$ cat src/rtl/mul_sequencer.sv
// Multi-cycle shift-add multiply controller for the EX stage.
// Stalls the pipeline for WIDTH+1 cycles, then presents the low WIDTH bits of the product for one cycle.
module mul_sequencer #(
    parameter int unsigned WIDTH    = 32,
    parameter logic [2:0]  MUL_CODE = 3'b100
) (
    input  logic             clk_i,
    input  logic             rst_i,
    input  logic             start_i,
    input  logic [2:0]       ALUCtrl_i,
    input  logic [WIDTH-1:0] data1_i,
    input  logic [WIDTH-1:0] data2_i,
    input  logic             flush_i,
    output logic             stall_o,
    output logic             done_o,
    output logic [WIDTH-1:0] result_o
);

    localparam int unsigned CW = $clog2(WIDTH) + 1;

    typedef enum logic [1:0] {
        IDLE = 2'd0,
        BUSY = 2'd1,
        DONE = 2'd2
    } state_t;

    state_t           state_q, state_d;
    logic [WIDTH-1:0] mcand_q, mcand_d;
    logic [WIDTH-1:0] mplier_q, mplier_d;
    logic [WIDTH-1:0] acc_q, acc_d;
    logic [CW-1:0]    count_q, count_d;
    logic [WIDTH-1:0] result_q, result_d;
    logic             accept;

    assign accept = (state_q == IDLE) && start_i && (ALUCtrl_i == MUL_CODE) && !flush_i;

    always_comb begin
        state_d  = state_q;
        mcand_d  = mcand_q;
        mplier_d = mplier_q;
        acc_d    = acc_q;
        count_d  = count_q;
        result_d = result_q;

        unique case (state_q)
            IDLE: begin
                if (flush_i) begin
                    result_d = '0;
                end else if (accept) begin
                    mcand_d  = data1_i;
                    mplier_d = data2_i;
                    acc_d    = '0;
                    count_d  = '0;
                    result_d = '0;
                    state_d  = BUSY;
                end
            end
            BUSY: begin
                if (flush_i) begin
                    mcand_d  = '0;
                    mplier_d = '0;
                    acc_d    = '0;
                    count_d  = '0;
                    result_d = '0;
                    state_d  = IDLE;
                end else begin
                    if (mplier_q[0]) begin
                        acc_d = acc_q + mcand_q;
                    end
                    mcand_d  = mcand_q << 1;
                    mplier_d = mplier_q >> 1;
                    count_d  = count_q + 1'b1;
                    // Capture the final sum on the way out so result_o is valid throughout DONE.
                    if (count_q == CW'(WIDTH - 1)) begin
                        result_d = acc_d;
                        state_d  = DONE;
                    end
                end
            end
            DONE: begin
                state_d = IDLE;
            end
            default: begin
                state_d = IDLE;
            end
        endcase
    end

    always_ff @(posedge clk_i or negedge rst_i) begin
        if (!rst_i) begin
            state_q  <= IDLE;
            mcand_q  <= '0;
            mplier_q <= '0;
            acc_q    <= '0;
            count_q  <= '0;
            result_q <= '0;
        end else begin
            state_q  <= state_d;
            mcand_q  <= mcand_d;
            mplier_q <= mplier_d;
            acc_q    <= acc_d;
            count_q  <= count_d;
            result_q <= result_d;
        end
    end

    // Gate with reset so a held MUL request cannot raise stall while reset is asserted.
    assign stall_o  = rst_i && (accept || (state_q == BUSY));
    assign done_o   = (state_q == DONE);
    assign result_o = result_q;

endmodule

$ cat config.mk
export PLATFORM = asap7
export DESIGN_NAME = mul_sequencer
export DESIGN_NICKNAME = d
export VERILOG_FILES = /design/src/rtl/mul_sequencer.sv
export SDC_FILE = /design/constraint.sdc
export NUM_CORES = 1
export LEC_CHECK = 0
export BUFFER_PORTS_ARGS = -buffer_cell BUFx4_ASAP7_75t_R
export CAP_MARGIN = 5
export CORE_ASPECT_RATIO = 0.7
export CORE_MARGIN = 1.5
export CORE_UTILIZATION = 55
export CORNER = WC
export CTS_CLUSTER_SIZE = 12
export DETAILED_ROUTE_END_ITERATION = 10
export GPL_TIMING_DRIVEN = 0
export PLACE_DENSITY_LB_ADDON = 0.1
export SYNTH_ARGS = -nofsm -noshare
export SYNTH_HDL_FRONTEND = slang
export SYNTH_SLANG_ARGS = --single-unit
$ cat constraint.sdc
# times in ps, capacitances in fF
create_clock -name clk_i -period 580 [get_ports clk_i]
set_input_delay 116 -clock clk_i [delete_from_list [all_inputs] [get_ports clk_i]]
set_output_delay 116 -clock clk_i [all_outputs]
set_load 2 [all_outputs]
==> reports/results.ini, run 1 <==
[outcome]
status=finished, violations left
failed_checks=negative setup slack

[global_route]
grt_start_max_net_pins=56
global_route.usage.total_pct=10.8
grt_first_pass_wirelength_um=5240
grt.overflow.total=0
via_count_of_the_first_global_routing_pass=9905

[power]
total_leakage_power_uw=2.13
power.density_cell_area_mw_per_mm2=5190
ir_drop_uv=2060

[routing]
wl_per_cell_um=2.32
routed_wire_length_on_m4_um=387
initialDrtViolationCount=250
drc=0
detailedRoute.firstPassIterationCount=4
m3WireLength_um=1540
drt.antenna.violating_nets=0
routed_wirelength_um=3410
vias=11124
wl_m2_um=1400
top_layer_used=M5
post_drt_via_cell_ratio=7.56

[clock_tree]
clock_sink_count=136
tritoncts.num_buffers=17
clock-root-buffer=BUFx4_ASAP7_75t_R
clock_tree.buffer_depth=2
tritoncts=built
clk_transition_reported_paths_ps=23
clkLatencyLatePin_ps=127
cts_htree_levels=4

[layout]
mostFrequentLayoutCells=DFFASRHQNx1_ASAP7_75t_R, TIEHIx1_ASAP7_75t_R, BUFx2_ASAP7_75t_R, BUFx4_ASAP7_75t_R, NAND2x1_ASAP7_75t_R
utilization_pct=67.2
multi_input_comb_area_um2=82.5
final_layout_size_suffix_gt1_share_pct=45.4
number_of_inserted_diodes=0
seqCellArea_um2=51.6
layout-area-overhead-vs-synth_pct=20.3
n_fill_cell=1460
post_layout_instance_count_excluding_filler_cells=1472
nets=1432

[synthesis]
synthTopCellsByArea=DFFASRHQNx1_ASAP7_75t_R, OAI22x1_ASAP7_75t_R, OA21x2_ASAP7_75t_R, NAND2x1_ASAP7_75t_R, XNOR2x2_ASAP7_75t_R
synth_area_per_cell_um2=0.140
synthesis.yosys.warnings=1
synth-seq-cells=136
synth_area_um2=147
synthArstFlopShare_pct=100
netlist-cell-type-count=44
syn-instance-count=1050
cell_taking_the_most_area_after_synthesis=DFFASRHQNx1_ASAP7_75t_R
yosys.area.top_type_share_pct=35.0
sequential_fraction_of_the_synthesis_area_pct=35.0
ys_dominant_reg_cell=DFFASRHQNx1_ASAP7_75t_R

[place]
placed_cells_incl_taps=1391
io_buf_count=104
gp_routability_congestion=0.605
dp_hpwl_um=2520

[worst_setup_path]
arrival_worst_endpoint_ps=709
ff2ff_setup_slack_ps=-38
timing.rr.end=acc_q[21]
worstPathMaxFanout=4
endpoint_kind=flop
critical_path_class=flop to flop
cp.required_ps=672
critical_path.startpoint_type=flop
reg2reg_depth=10
timing.rr.start=acc_q[1]

[floorplanning]
die_width_um=22.6
rows=50
dieArea_um2=376
fp.dieH_um=16.7
initial_core_util_pct=55.9
core_um2=263
design.portCount=105

[timing]
report.final.hold_viol_count=0
worst_pin_slew_ps=121
timing_max_transition_violations_final=0
timing.final.ws_setup_ps=-37.6
slew_headroom_pct=62.3
finalSetupViolations=40
max_freq_mhz=1620
layout_min_cycle_time_ps=618
grt_setup_unrepaired=true
clock_skew_ps=8.30
min_period_over_period_pct=106

[run]
cap_violations=0

[hold_path]
min_delay_worst_type=input port to asynchronous set/reset pin

-- final cells by class --
cell class                      count  area share (%)
Multi-Input combinational cell    712            46.6
Tie cell                          136            3.36
Tap cell                          100            1.65
Buffer                            101            4.95
Sequential cell                   136            29.1
Timing Repair Buffer              172            9.50
Clock buffer                       21            2.22
Clock inverter                     10           0.478
Inverter                           84            2.08
-- power by group --
| part | switching (uW) | internal [uW] | leakage, uW |
|---|---|---|---|
| logic | 211 | 247 | 1.77 |
| registers | 32.6 | 220 | 0.274 |
| clock network | 90.1 | 115 | 0.0934 |
| total | 334 | 583 | 2.13 |
-- metal layers --
metal / GRT usage, % / vias up
M7: 0 / -
M6: 0 / 0
M5: 2.32 / 0
M4: 3.24 / 87
M3: 19.3 / 732
M2: 28.4 / 6242
M1: - / 4063
-- repair_timing --
item | 4_1_cts | 5_1_grt
setup buffers | 45 | 21
hold buffers | 1 | 0
setup endpoints to repair | 50 | 52
hold endpoints to repair | 41 | 0
pin swaps | 35 | 41
resized for setup | 20 | 14
-- flip-flops by register name, summed over array words and instances (netlist names) --
| name | flops |
|---|---|
| mcand_q | 32 |
| result_o | 32 |
| count_q | 6 |
| acc_q | 32 |
| mplier_q | 32 |
| state_q | 2 |
-- through the flow --
step / TNS, ps / setup WS (ps) / hold slack (ps) / cell area (um^2) / power (uW)
after floorplan: -290 / -44.7 / 79.2 / 153 / 627
final: -640 / -37.6 / 19.6 / 177 / 919
after global routing: -1256 / -52.8 / 16.4 / 177 / 949
after global placement: -1788 / -86.9 / 79.8 / 167 / 683
after CTS: -710 / -38.3 / 17.8 / 175 / 908
after detailed placement: -1844 / -88.2 / 81.7 / 168 / 687
-- worst max path at each step --
| stage | startpoint | endpoint | slack (ps) | cells after the start |
|---|---|---|---|---|
| CTS | acc_q[1] | result_o[27] | -38 | 9 |
| finish | acc_q[1] | acc_q[21] | -38 | 10 |
| global route | acc_q[1] | result_o[27] | -53 | 9 |
| detailed placement | mcand_q[0] | acc_q[14] | -88 | 12 |
| floorplan | mcand_q[0] | acc_q[14] | -45 | 12 |
| global placement | mcand_q[0] | acc_q[14] | -87 | 12 |
-- worst max-delay path, cell delays in order (launching register included) --
cell and delay, ps:
DFFASRHQNx1_ASAP7_75t_R 118, OA211x2_ASAP7_75t_R 78, AOI211x1_ASAP7_75t_R 35, BUFx3_ASAP7_75t_R 40, AO21x1_ASAP7_75t_R 36, AO221x1_ASAP7_75t_R 62
AO21x1_ASAP7_75t_R 44, XNOR2x2_ASAP7_75t_R 57, AND2x2_ASAP7_75t_R 30, XNOR2x2_ASAP7_75t_R 46, AO22x1_ASAP7_75t_R 36
-- kinds of logic (layout without fill, tap and decap cells) --
| group | count (synthesis) | count (layout) | share of synthesized area [%] |
|---|---|---|---|
| and+or+nand+nor | 284 | 284 | 17.7 |
| xor gates and xnor gates | 86 | 86 | 9.43 |
| AOI/OAI and AO/OA | 316 | 316 | 26.5 |
| adders and majority gates | 26 | 26 | 2.37 |
| buffers and inverters | 201 | 388 | 8.99 |
| DFF | 136 | 136 | 35.0 |
| other | 1 | 136 | 0.0297 |
-- synth_stat cells, drive strengths merged (18+ instances only) --
library cell and number:
AND2 63, AND3 25, AND4 19, AO21 53
AO22 21, AO32 26, BUF 117, DFFASRHQN 136
INV 84, MAJ 25, NAND2 89, NOR2 27
OA21 77, OAI21 20, OAI22 59, OR2 29
OR3 18, XNOR2 48, XOR2 38
Power figures use the tool's default switching activity.
==> inputs of run 2 (changes only) <==
--- a/config.mk
+++ b/config.mk
@@ -15,6 +15,7 @@
 export DETAILED_ROUTE_END_ITERATION = 10
 export GPL_TIMING_DRIVEN = 0
 export PLACE_DENSITY_LB_ADDON = 0.1
+export SETUP_SLACK_MARGIN = 30.0
 export SYNTH_ARGS = -nofsm -noshare
 export SYNTH_HDL_FRONTEND = slang
 export SYNTH_SLANG_ARGS = --single-unit
==> reports/results.ini, run 2 (same netlist as run 1, synthesis figures left out) <==
[layout]
n_fill_cell=1403  ; was 1,460
mostFrequentLayoutCells=DFFASRHQNx1_ASAP7_75t_R, TIEHIx1_ASAP7_75t_R, BUFx2_ASAP7_75t_R, BUFx4_ASAP7_75t_R, NAND2x1_ASAP7_75t_R  ; unchanged
layout-area-overhead-vs-synth_pct=21.7  ; was 20.3%
utilization_pct=68.1  ; was 67.2%
nets=1449  ; was 1,432
final_layout_size_suffix_gt1_share_pct=46.4  ; was 45.4%
number_of_inserted_diodes=0  ; unchanged

[routing]
initialDrtViolationCount=266  ; was 250
detailedRoute.firstPassIterationCount=4  ; unchanged
wl_per_cell_um=2.32  ; about the same
vias=11179  ; was 11,124
drc=0  ; unchanged
post_drt_via_cell_ratio=7.50  ; was 7.56
routed_wirelength_um=3450  ; was 3410 um
drt.antenna.violating_nets=0  ; unchanged

[place]
gp_routability_congestion=0.611  ; was 0.605
dp_hpwl_um=2530  ; was 2520 um
io_buf_count=104  ; unchanged

[timing]
timing_max_transition_violations_final=0  ; unchanged
slew_headroom_pct=62.3  ; about the same
timing.final.ws_setup_ps=-49.1  ; was -37.6 ps
layout_min_cycle_time_ps=629  ; was 618 ps
grt_setup_unrepaired=true  ; unchanged
max_freq_mhz=1590  ; was 1620 MHz
min_period_over_period_pct=108  ; was 106%
report.final.hold_viol_count=0  ; unchanged
worst_pin_slew_ps=121  ; about the same
finalSetupViolations=45  ; was 40
clock_skew_ps=8.04  ; was 8.30 ps

[global_route]
global_route.usage.total_pct=11.1  ; was 10.8%
grt.overflow.total=0  ; unchanged
grt_start_max_net_pins=55  ; was 56
grt_first_pass_wirelength_um=5330  ; was 5240 um
via_count_of_the_first_global_routing_pass=9932  ; was 9,905

[power]
power.density_cell_area_mw_per_mm2=5250  ; was 5190 mW/mm^2
total_leakage_power_uw=2.20  ; was 2.13 uW
report.power.total_uw=941  ; was 919 uW
ir_drop_uv=1970  ; was 2060 uV

[worst_setup_path]
crit_chain=OR2x2 > FAx1 > INVx1 > MAJx2 > MAJx2 > OA21x2 > BUFx2 > OA21x2 > XOR2x2 > AND2x2 > XNOR2x2 > AO32x1 > BUFx3  ; was OA211x2 > AOI211x1 > BUFx3 > AO21x1 > AO221x1 > AO21x1 > XNOR2x2 > AND2x2 > XNOR2x2 > AO22x1
worst_path_largest_cell_delay_ps=101  ; was 118 ps
worstSetupPathDepth=13  ; was 10
worst_path_dominant_cell_family=compound AO/OA/AOI/OAI gates  ; unchanged
worstPathMaxFanout=5  ; was 4
reg2reg_depth=13  ; was 10
critical_path_class=flop to flop  ; unchanged
endpoint_kind=flop  ; unchanged
critical_path.startpoint_type=flop  ; unchanged
timing.critical_path.buf_inv=3  ; was 1
cp.required_ps=699  ; was 672 ps
arrival_worst_endpoint_ps=748  ; was 709 ps
critical_path.slowest_cell=DFFASRHQNx1_ASAP7_75t_R  ; unchanged

[clock_tree]
clkLatencyLatePin_ps=129  ; was 127 ps
cts_htree_levels=4  ; unchanged
clk_transition_reported_paths_ps=23  ; about the same
tritoncts.num_buffers=17  ; unchanged
tritoncts=built  ; unchanged
clock-root-buffer=BUFx4_ASAP7_75t_R  ; unchanged
clock_tree.buffer_depth=2  ; unchanged
clock_sink_count=136  ; unchanged

[outcome]
failed_checks=negative setup slack  ; unchanged
status=finished, violations left  ; unchanged

[run]
cap_violations=0  ; unchanged

[floorplanning]
fp.dieH_um=16.7  ; unchanged
dieArea_um2=376  ; unchanged
initial_core_util_pct=55.9  ; unchanged
design.portCount=105  ; unchanged
rows=50  ; unchanged
core_um2=263  ; unchanged
die_width_um=22.6  ; unchanged

[hold_path]
min_delay_worst_type=input port to asynchronous set/reset pin  ; unchanged

run 2: metal layers:
| metal | vias to the layer above | GRT usage (%) | wire length (um) |
|---|---|---|---|
| M1 | 4097 | - | - |
| M6 | 0 | 0 | 0 |
| M2 | 6187 | 28.8 | 1370 |
| M5 | 0 | 2.63 | 90 |
| M4 | 93 | 3.08 | 434 |
| M3 | 802 | 19.9 | 1560 |
| M7 | - | 0 | 0 |
run 2: area by class of cell:
cell class	instances	area [um^2]	share of cell area [%]
repair buffers	173	17.0	9.50
well taps	100	2.92	1.63
clock inverters	9	0.787	0.439
clock buffers	23	4.17	2.33
flip-flops and latches	136	51.6	28.8
inverters	84	3.69	2.06
tie cells	136	5.95	3.32
plain buffers	117	10.4	5.80
multi-input cells	712	82.7	46.2
run 2: where the power goes:
part	switching [uW]	internal, uW	leakage [uW]
combinational	215	258	1.83
sequential	33.2	220	0.274
clock	91.9	121	0.0969
run 2: path summary, 6_finish.rpt:
kind                             startpoint            to  slack [ps]
worst max register to register     acc_q[0]     acc_q[10]         -49
min in group clk_i              data1_i[29]   mcand_q[29]          55
worst min-delay path                  rst_i  result_o[15]           9
max in group asynchronous             rst_i    count_q[5]         437
worst max-delay path               acc_q[0]     acc_q[10]         -49
worst min register to register  mplier_q[6]   mplier_q[5]          75
run 2: stage by stage:
step / std cells / instance area, um^2 / hold WS [ps] / setup WS, ps / TNS (ps)
2_1_floorplan: 1185 / 153 / 79.2 / -44.7 / -283
3_3_place_gp: 1389 / 167 / 79.6 / -84.2 / -1698
3_5_place_dp: 1391 / 168 / 80.8 / -87.6 / -1887
4_1_cts: 1469 / 177 / 8.13 / -46.2 / -879
5_1_grt: 1490 / 179 / 2.96 / -67.2 / -1665
6_report: 1490 / 179 / 8.77 / -49.1 / -964
run 2: what timing repair did:
item | in CTS | in global routing
pin swaps | 41 | 41
hold buffers | 1 | 0
setup buffers | 45 | 21
hold endpoints to repair | 29 | 0
resized for setup | 33 | 21
setup endpoints to repair | 56 | 60
==> inputs of run 3 (changes only) <==
--- a/config.mk
+++ b/config.mk
@@ -9,8 +9,9 @@
 export CAP_MARGIN = 5
 export CORE_ASPECT_RATIO = 0.7
 export CORE_MARGIN = 1.5
-export CORE_UTILIZATION = 55
+export CORE_UTILIZATION = 56
 export CORNER = WC
+export CTS_BUF_LIST = BUFx8_ASAP7_75t_R
 export CTS_CLUSTER_SIZE = 12
 export DETAILED_ROUTE_END_ITERATION = 10
 export GPL_TIMING_DRIVEN = 0
==> reports/results.ini, run 3 (same netlist as run 1, synthesis figures left out) <==
[worst_setup_path]
critical_path.startpoint_type=flop  ; unchanged
arrival_worst_endpoint_ps=714  ; was 748 ps
critical_path_class=flop to flop  ; unchanged
timing.rr.start=mcand_q[0]  ; was acc_q[0]
endpoint_kind=flop  ; unchanged
cp.required_ps=666  ; was 699 ps
critical_path.slowest_cell=DFFASRHQNx1_ASAP7_75t_R  ; unchanged
ff2ff_setup_slack_ps=-48  ; was -49 ps
worst_path_largest_cell_delay_ps=101  ; about the same
cpMostUsedCell=MAJx2_ASAP7_75t_R
timing.rr.end=result_o[24]  ; was acc_q[10]
crit_chain=OR2x2 > FAx1 > INVx1 > MAJx2 > MAJx2 > OA21x2 > OA22x2 > AOI211x1 > NOR3x1 > OR3x1 > AO32x1 > BUFx3  ; was OR2x2 > FAx1 > INVx1 > MAJx2 > MAJx2 > OA21x2 > BUFx2 > OA21x2 > XOR2x2 > AND2x2 > XNOR2x2 > AO32x1 > BUFx3
worstPathMaxFanout=5  ; unchanged
reg2reg_depth=12  ; was 13

[floorplanning]
fp.dieH_um=16.6  ; was 16.7 um
rows=49  ; was 50
dieArea_um2=371  ; was 376 um^2
die_width_um=22.4  ; was 22.6 um
design.portCount=105  ; unchanged
initial_core_util_pct=57.5  ; was 55.9%
core_um2=256  ; was 263 um^2

[routing]
post_drt_via_cell_ratio=7.59  ; was 7.50
wl_per_cell_um=2.32  ; about the same
detailedRoute.firstPassIterationCount=4  ; unchanged
routed_wirelength_um=3440  ; was 3450 um
vias=11243  ; was 11,179
initialDrtViolationCount=246  ; was 266
drc=0  ; unchanged
drt.antenna.violating_nets=0  ; unchanged

[layout]
layout-area-overhead-vs-synth_pct=20.7  ; was 21.7%
final_layout_size_suffix_gt1_share_pct=46.0  ; was 46.4%
post_layout_instance_count_excluding_filler_cells=1481  ; was 1,490
utilization_pct=69.5  ; was 68.1%
number_of_inserted_diodes=0  ; unchanged
mostFrequentLayoutCells=DFFASRHQNx1_ASAP7_75t_R, TIEHIx1_ASAP7_75t_R, BUFx4_ASAP7_75t_R, BUFx2_ASAP7_75t_R, NAND2x1_ASAP7_75t_R  ; was DFFASRHQNx1_ASAP7_75t_R, TIEHIx1_ASAP7_75t_R, BUFx2_ASAP7_75t_R, BUFx4_ASAP7_75t_R, NAND2x1_ASAP7_75t_R
layout.cell_area.non_filler_um2=178  ; was 179 um^2
nets=1442  ; was 1,449

[timing]
report.final.hold_viol_count=0  ; unchanged
timing.final.ws_setup_ps=-48.2  ; was -49.1 ps
max_freq_mhz=1590  ; about the same
totalNegativeSetupSlack_ps=-850  ; was -964 ps
min_period_over_period_pct=108  ; about the same
grt_setup_unrepaired=true  ; unchanged
clock_skew_ps=6.68  ; was 8.04 ps
layout_min_cycle_time_ps=628  ; was 629 ps
finalSetupViolations=45  ; unchanged
timing_max_transition_violations_final=0  ; unchanged
worst_pin_slew_ps=125  ; was 121 ps
slew_headroom_pct=60.9  ; was 62.3%

[place]
post_dp_cell_area_um2=168  ; about the same
io_buf_count=104  ; unchanged
gp_routability_congestion=0.604  ; was 0.611
placed_cells_incl_taps=1389  ; was 1,391
dp_hpwl_um=2530  ; about the same

[global_route]
grt_start_max_net_pins=56  ; was 55
global_route.usage.total_pct=11.1  ; about the same
via_count_of_the_first_global_routing_pass=9967  ; was 9,932
grt.overflow.total=0  ; unchanged
grt_first_pass_wirelength_um=5310  ; was 5330 um

[clock_tree]
clock_tree.buffer_depth=2  ; unchanged
tritoncts.num_buffers=17  ; unchanged
clock_sink_count=136  ; unchanged
cts_htree_levels=4  ; unchanged
clkLatencyLatePin_ps=93  ; was 129 ps
tritoncts=built  ; unchanged
clock-root-buffer=BUFx8_ASAP7_75t_R  ; was BUFx4_ASAP7_75t_R
clk_transition_reported_paths_ps=25  ; was 23 ps

[outcome]
failed_checks=negative setup slack  ; unchanged
status=finished, violations left  ; unchanged

[run]
cap_violations=0  ; unchanged

[hold_path]
min_delay_worst_type=input port to asynchronous set/reset pin  ; unchanged

[power]
total_leakage_power_uw=2.16  ; was 2.20 uW
power.density_cell_area_mw_per_mm2=5060  ; was 5250 mW/mm^2
ir_drop_uv=1950  ; was 1970 uV
report.power.total_uw=900  ; was 941 uW

## run 3: changes by cell type in the layout (fill, tap and decap cells not counted), moves of 2 or more
cell and change:
BUFx10_ASAP7_75t_R -18, BUFx8_ASAP7_75t_R +18, BUFx2_ASAP7_75t_R -14, INVx2_ASAP7_75t_R +7, BUFx3_ASAP7_75t_R +5, AND2x2_ASAP7_75t_R +3, AND2x4_ASAP7_75t_R -3, AO22x1_ASAP7_75t_R +3
AO22x2_ASAP7_75t_R -3, INVx3_ASAP7_75t_R -2
## run 3: worst max-delay path, delay by kind of cell (launching register included)
family	cells	cell delay, ps
simple gates	3	141
buf+inv	2	53
flops	1	101
fa+ha+maj	3	130
compound gates	4	195
## run 3: worst max-delay path by stage
stage / from / endpoint / slack [ps] / depth (start not counted)
final: mcand_q[0] / result_o[24] / -48 / 12
after floorplan: mcand_q[0] / acc_q[14] / -45 / 12
after CTS: mcand_q[0] / result_o[24] / -42 / 12
after global placement: mcand_q[0] / result_o[24] / -85 / 12
after global routing: mcand_q[0] / result_o[24] / -67 / 12
after detailed placement: mcand_q[0] / result_o[24] / -87 / 12
## run 3: per-stage QoR
stage               worst slack, ps  hold slack [ps]
global placement              -85.1             80.0
detailed placement            -86.7             80.6
CTS                           -41.6             17.7
global route                  -66.6             11.4
finish                        -48.2             17.2
floorplan                     -44.7             79.2
## run 3: final cells by class
class | instances | area [um^2]
multi-input combinational | 712 | 82.5
fill | 1404 | 78.1
sequential | 136 | 51.6
timing repair buffer | 166 | 16.6
buffer | 117 | 10.3
tie | 136 | 5.95
inverter | 84 | 3.69
clock buffer | 19 | 3.32
tap | 98 | 2.86
clock inverter | 13 | 0.948
## run 3: power breakdown
group | leakage (uW) | switching, uW | total (uW) | internal, uW
Combinational | 1.81 | 213 | 467 | 252
Clock | 0.0765 | 86.7 | 180 | 93.0
Sequential | 0.274 | 32.8 | 253 | 220
Total | 2.16 | 332 | 900 | 566
## run 3: routing by layer
metal / up-vias / global-route usage [%] / wire length [um]
M1: 4085 / - / -
M6: 0 / 0 / 0
M2: 6235 / 28.8 / 1360
M4: 89 / 3.36 / 453
M3: 834 / 19.9 / 1550
M5: 0 / 2.22 / 75
M7: - / 0 / 0
## run 3: what timing repair did
action,in CTS,in global routing
pin swaps,37,33
setup endpoints to repair,56,60
cloned,0,0
resized for setup,34,19
hold buffers,0,0
setup buffers,43,17
